===== config.mk =====
export PLATFORM = ihp-sg13g2
export DESIGN_NAME = bitwise_gate_unit
export DESIGN_NICKNAME = d
export VERILOG_FILES = /design/src/rtl/gate_pkg.sv /design/src/rtl/gate_fifo2.sv /design/src/rtl/bitwise_gate_unit.sv
export SDC_FILE = /design/constraint.sdc
export NUM_CORES = 1
export LEC_CHECK = 0
export BUFFER_PORTS_ARGS = -buffer_cell sg13g2_buf_2
export CORE_ASPECT_RATIO = 0.9
export CORE_UTILIZATION = 57
export DETAILED_ROUTE_END_ITERATION = 8
export PLACE_DENSITY = 0.81
export SYNTH_ARGS = -nofsm -noshare
export SYNTH_HDL_FRONTEND = slang
export SYNTH_SLANG_ARGS = --single-unit

===== constraint.sdc =====
create_clock -name clk -period 2.5 [get_ports clk]
set_input_delay 0.5 -clock clk [delete_from_list [all_inputs] [get_ports clk]]
set_output_delay 0.5 -clock clk [all_outputs]
set_load 0.1 [all_outputs]

===== src/rtl/gate_pkg.sv =====
// Shared operation encoding, queue state encoding and the bitwise operation helper
// used by the gate unit and its result queue.
package gate_pkg;

    typedef enum logic [2:0] {
        OP_AND    = 3'd0,
        OP_OR     = 3'd1,
        OP_XOR    = 3'd2,
        OP_XNOR   = 3'd3,
        OP_NAND   = 3'd4,
        OP_NOR    = 3'd5,
        OP_NOT_A  = 3'd6,
        OP_PASS_A = 3'd7
    } gate_op_t;

    typedef enum logic [1:0] {
        Q_EMPTY = 2'd0,
        Q_ONE   = 2'd1,
        Q_TWO   = 2'd2
    } fifo_state_t;

    localparam int OP_MAX_W = 64;

    // Operands are zero-extended to the widest legal width; callers truncate the result.
    function automatic logic [OP_MAX_W-1:0] apply_op(
        input gate_op_t              op,
        input logic [OP_MAX_W-1:0]   a,
        input logic [OP_MAX_W-1:0]   b
    );
        logic [OP_MAX_W-1:0] r;
        case (op)
            OP_AND:    r = a & b;
            OP_OR:     r = a | b;
            OP_XOR:    r = a ^ b;
            OP_XNOR:   r = ~(a ^ b);
            OP_NAND:   r = ~(a & b);
            OP_NOR:    r = ~(a | b);
            OP_NOT_A:  r = ~a;
            OP_PASS_A: r = a;
            default:   r = '0;
        endcase
        return r;
    endfunction

endpackage


===== src/rtl/gate_fifo2.sv =====
// Two-entry valid/ready result queue; the head entry is always held in head_q
// so the output never needs a read mux.
module gate_fifo2
    import gate_pkg::*;
#(
    parameter int DW = 9
) (
    input  logic          clk,
    input  logic          rst_n,
    input  logic          in_valid,
    output logic          in_ready,
    input  logic [DW-1:0] in_data,
    output logic          out_valid,
    input  logic          out_ready,
    output logic [DW-1:0] out_data
);

    fifo_state_t   state_q, state_d;
    logic [DW-1:0] head_q, head_d;
    logic [DW-1:0] tail_q, tail_d;
    logic          push, pop;

    always_comb begin
        state_d   = state_q;
        head_d    = head_q;
        tail_d    = tail_q;
        in_ready  = (state_q != Q_TWO);
        out_valid = (state_q != Q_EMPTY);
        push      = in_valid && in_ready;
        pop       = out_valid && out_ready;
        out_data  = out_valid ? head_q : '0;
        case (state_q)
            Q_EMPTY: begin
                if (push) begin
                    head_d  = in_data;
                    state_d = Q_ONE;
                end
            end
            Q_ONE: begin
                // With a simultaneous pop the new entry replaces the old head directly.
                case ({push, pop})
                    2'b10: begin
                        tail_d  = in_data;
                        state_d = Q_TWO;
                    end
                    2'b01:   state_d = Q_EMPTY;
                    2'b11:   head_d  = in_data;
                    default: state_d = Q_ONE;
                endcase
            end
            Q_TWO: begin
                if (pop) begin
                    head_d  = tail_q;
                    state_d = Q_ONE;
                end
            end
            default: state_d = Q_EMPTY;
        endcase
    end

    always_ff @(posedge clk or negedge rst_n) begin
        if (!rst_n) begin
            state_q <= Q_EMPTY;
            head_q  <= '0;
            tail_q  <= '0;
        end else begin
            state_q <= state_d;
            head_q  <= head_d;
            tail_q  <= tail_d;
        end
    end

endmodule


===== src/rtl/bitwise_gate_unit.sv =====
// Bitwise gate unit: decodes op, computes result and equality at accept time,
// queues them in a two-entry FIFO and counts accepted operand matches.
module bitwise_gate_unit
    import gate_pkg::*;
#(
    parameter int WIDTH = 8,
    parameter int CNT_W = 16
) (
    input  logic             clk,
    input  logic             rst_n,
    input  logic             in_valid,
    output logic             in_ready,
    input  logic [WIDTH-1:0] a,
    input  logic [WIDTH-1:0] b,
    input  logic [2:0]       op,
    output logic             out_valid,
    input  logic             out_ready,
    output logic [WIDTH-1:0] y,
    output logic             eq,
    input  logic             clr_cnt,
    output logic [CNT_W-1:0] match_cnt
);

    localparam logic [CNT_W-1:0] CNT_MAX = '1;

    logic             ready_en_q, ready_en_d;
    logic [CNT_W-1:0] match_cnt_q, match_cnt_d;
    logic             fifo_in_ready;
    logic             accept;
    logic             eq_calc;
    logic [WIDTH-1:0] y_calc;
    logic [WIDTH:0]   fifo_out_data;

    assign eq_calc = &(a ~^ b);
    assign y_calc  = WIDTH'(apply_op(gate_op_t'(op), OP_MAX_W'(a), OP_MAX_W'(b)));

    // ready_en_q keeps in_ready low throughout reset and until the first edge after release.
    always_comb begin
        ready_en_d  = 1'b1;
        in_ready    = ready_en_q && fifo_in_ready;
        accept      = in_valid && in_ready;
        match_cnt_d = match_cnt_q;
        if (clr_cnt) begin
            match_cnt_d = '0;
        end else if (accept && eq_calc && (match_cnt_q != CNT_MAX)) begin
            match_cnt_d = match_cnt_q + CNT_W'(1);
        end
    end

    always_ff @(posedge clk or negedge rst_n) begin
        if (!rst_n) begin
            ready_en_q  <= 1'b0;
            match_cnt_q <= '0;
        end else begin
            ready_en_q  <= ready_en_d;
            match_cnt_q <= match_cnt_d;
        end
    end

    gate_fifo2 #(
        .DW(WIDTH + 1)
    ) u_fifo (
        .clk      (clk),
        .rst_n    (rst_n),
        .in_valid (in_valid && ready_en_q),
        .in_ready (fifo_in_ready),
        .in_data  ({eq_calc, y_calc}),
        .out_valid(out_valid),
        .out_ready(out_ready),
        .out_data (fifo_out_data)
    );

    assign y         = fifo_out_data[WIDTH-1:0];
    assign eq        = fifo_out_data[WIDTH];
    assign match_cnt = match_cnt_q;

endmodule


==> flow_summary.ini <==
[yosys]
synthCells = 363
synth.most_common_cell = nor2_1
yosys_warnings = 1
synth-seq-area-share_pct = 34.68
ys_types = 34
synth_area_leaders = dfrbpq_1, mux2_1, nor2_1, a21oi_1, nor2b_1
syn_nets = 387
synth.avg_cell_area_um2 = 14.40
synth_common_cells = nor2_1, a21oi_1, dfrbpq_1, mux2_1, nor2b_1
synth_top_cell_by_area = dfrbpq_1
ys_ff_latch = 37
synth_flop_cell = dfrbpq_1
synthesis.area_um2 = 5227
synth_top_area_share_pct = 34.68

[setup_path]
setup.worst_path.class = input port to flop
worst-path-max-fanout = 8
end_kind = flop
worstPathRequired_ns = 2.60
crit_arrival_ns = 1.88
r2r_slack_ns = 0.75
start_kind = input port

[final_layout]
syn_to_final_growth_pct = 8.747
final_layout_size_suffix_gt1_share_pct = 15.85
fillers = 456
design_area_um2 = 5685
nets = 452
n_antenna_cell = 0

[sta]
worst_pin_slew_ns = 0.4485
hold_viol_final = 0
max_freq_mhz = 562.4
drv_slew = 0
rsz0062_at_grt = no
finalSetupViolCount = 0
fin_setup_tns_ns = 0
maxSlewHeadroom_pct = 82.11
drv_fanout = 0
period_share_pct = 71.12
fin_skew_ns = 0.003988
fin_crit_ns = 1.778

[clocking]
ctsResizeCount = 0
path_clk_slew_ns = 0.04
cts-root-buf = buf_4
clk_latency_ns = 0.22
cts_max_level = 3
ctsHoldBuffers = 0
cts_max_path_buffers = 2
clkSinkCount = 37
cts_buffers = 9
cts_tree = done
post-cts-setup-buffers = 0

[detailed_routing]
vias_per_cell = 5.932
firstDrtPassIters = 4
drt_wl_total_um = 9324
metal3_length_um = 4527
vias = 2545
dr_wl_metal4_um = 208
drc_errors = 0
initialDrtViolationCount = 118
drt-metal2-wl_um = 4563
wl_per_cell_um = 21.73
ant_nets = 0

[place]
place.gp.congestion = 0.5183
dpl.hpwl_um = 7451
io_buffers = 50
placed_cell_area_um2 = 5538

[global_routing]
grt_use_total_pct = 7.728
globalRouteOverflowTotal = 0
grt_pass1_vias = 2636
grt_max_degree = 9
antenna_found_initial = 0
grt_pass1_wl_um = 15300

[power_and_ir_drop]
p_total_mw = 1.595
clockPowerShare_pct = 16.6
switching_share_pct = 25.45
power.leakage_nw = 216.8
power_frac_seq_pct = 58.9
switchingPower_mw = 0.4059
ir_drop_mv = 1.626
power_frac_comb_pct = 24.5
p_int_mw = 1.189
p_per_area_nw_per_um2 = 280.6

[die]
ios = 51
dieHeight_um = 125.9
taps = 0
rows = 23
die_area_um2 = 17110
start_util_pct = 59.93
design.core.area_um2 = 8722
die_w_um = 135.9

[run]
max-cap-violations = 0

[status]
status = complete, no violations

[worst_hold_path]
hold_class = flop to flop
## kinds of logic after synthesis
kind of cell	synth area share (%)
and+or+nand+nor	28.26
AOI/OAI and AO/OA	14.85
buffers and inverters	8.192
DFF	34.68
muxes	9.720
xor gates and xnor gates	4.166
other	0.1389
## sequential cells by signal (all words and copies together) (netlist names)
name            flops
ready_en_q          1
u_fifo.tail_q       9
match_cnt          16
u_fifo.state_q      2
u_fifo.head_q       9
## layer usage
layer / up-vias / GRT usage (%) / part of all wire (%)
Metal5: - / 0 / 0.27
Metal4: 2 / 0 / 2.2
Metal3: 41 / 13.57 / 49
Metal2: 1106 / 17.71 / 49
Metal1: 1396 / - / -
## power groups by stage
| stage | Clock, mW | Combinational [mW] | Sequential [mW] |
|---|---|---|---|
| after floorplan | 0 | 0.308 | 0.942 |
| after global placement | 0 | 0.380 | 0.947 |
| after detailed placement | 0 | 0.388 | 0.949 |
| after CTS | 0.271 | 0.390 | 0.940 |
| after global routing | 0.295 | 0.426 | 0.945 |
| final | 0.265 | 0.390 | 0.940 |
## path summary, 6_finish.rpt
path / startpoint / endpoint / cells past startpoint
worst max register to register: match_cnt[0] / match_cnt[13] / 5
worst min register to register: u_fifo.head_q[8] / u_fifo.head_q[8] / 2
worst max-delay path: a[3] / match_cnt[12] / 8
worst min-delay path: u_fifo.head_q[8] / u_fifo.head_q[8] / 2
max in group asynchronous: rst_n / match_cnt[11] / 3
min in group asynchronous: rst_n / u_fifo.tail_q[3] / 1
## placed cells by master, fill, tap and decap left out, types with 3 or more instances in the layout
cell	netlist	layout
a21o_1	8	8
xnor2_1	15	15
nand4_1	3	3
nor2_1	64	64
a21oi_1	47	47
nand2_1	12	12
a22oi_1	14	14
nand2b_1	6	6
nor4_2	4	4
buf_4	4	9
or3_1	4	4
or2_1	6	6
inv_1	15	18
nand3_1	5	5
nor2b_1	26	26
nor3_1	10	10
nor3_2	3	3
dfrbpq_1	37	37
and2_1	11	11
o21ai_1	9	9
buf_2	0	50
mux2_1	28	28
buf_1	12	28
## area by class of cell
type	count	area (µm²)	share of cell area (%)
Timing Repair Buffer	78	656.8	11.55
Inverter	15	81.65	1.436
Sequential cell	37	1813	31.89
Multi-Input combinational cell	286	2979	52.41
Tie cell	1	7.258	0.1277
Clock buffer	9	130.6	2.298
Clock inverter	3	16.33	0.2873
## worst max-delay path: stages
cell	delay [ns]
buf_2	0.10
xnor2_1	0.11
nand4_1	0.25
or4_1	0.31
buf_1	0.19
buf_1	0.13
nor3_2	0.11
mux2_1	0.18
## per-stage QoR
stage | utilization, % | std cells | hold WS [ns] | setup WS [ns]
2_1_floorplan | - | 363 | 0.2605 | 0.8627
3_3_place_gp | 63.49 | 417 | 0.2718 | 0.5800
3_5_place_dp | 63.49 | 417 | 0.2757 | 0.5083
4_1_cts | 65.18 | 429 | 0.2867 | 0.7425
5_1_grt | 65.18 | 429 | 0.3211 | 0.6448
6_report | 65.18 | 429 | 0.2878 | 0.7220
Note: power is estimated with default switching activity, not from simulation.
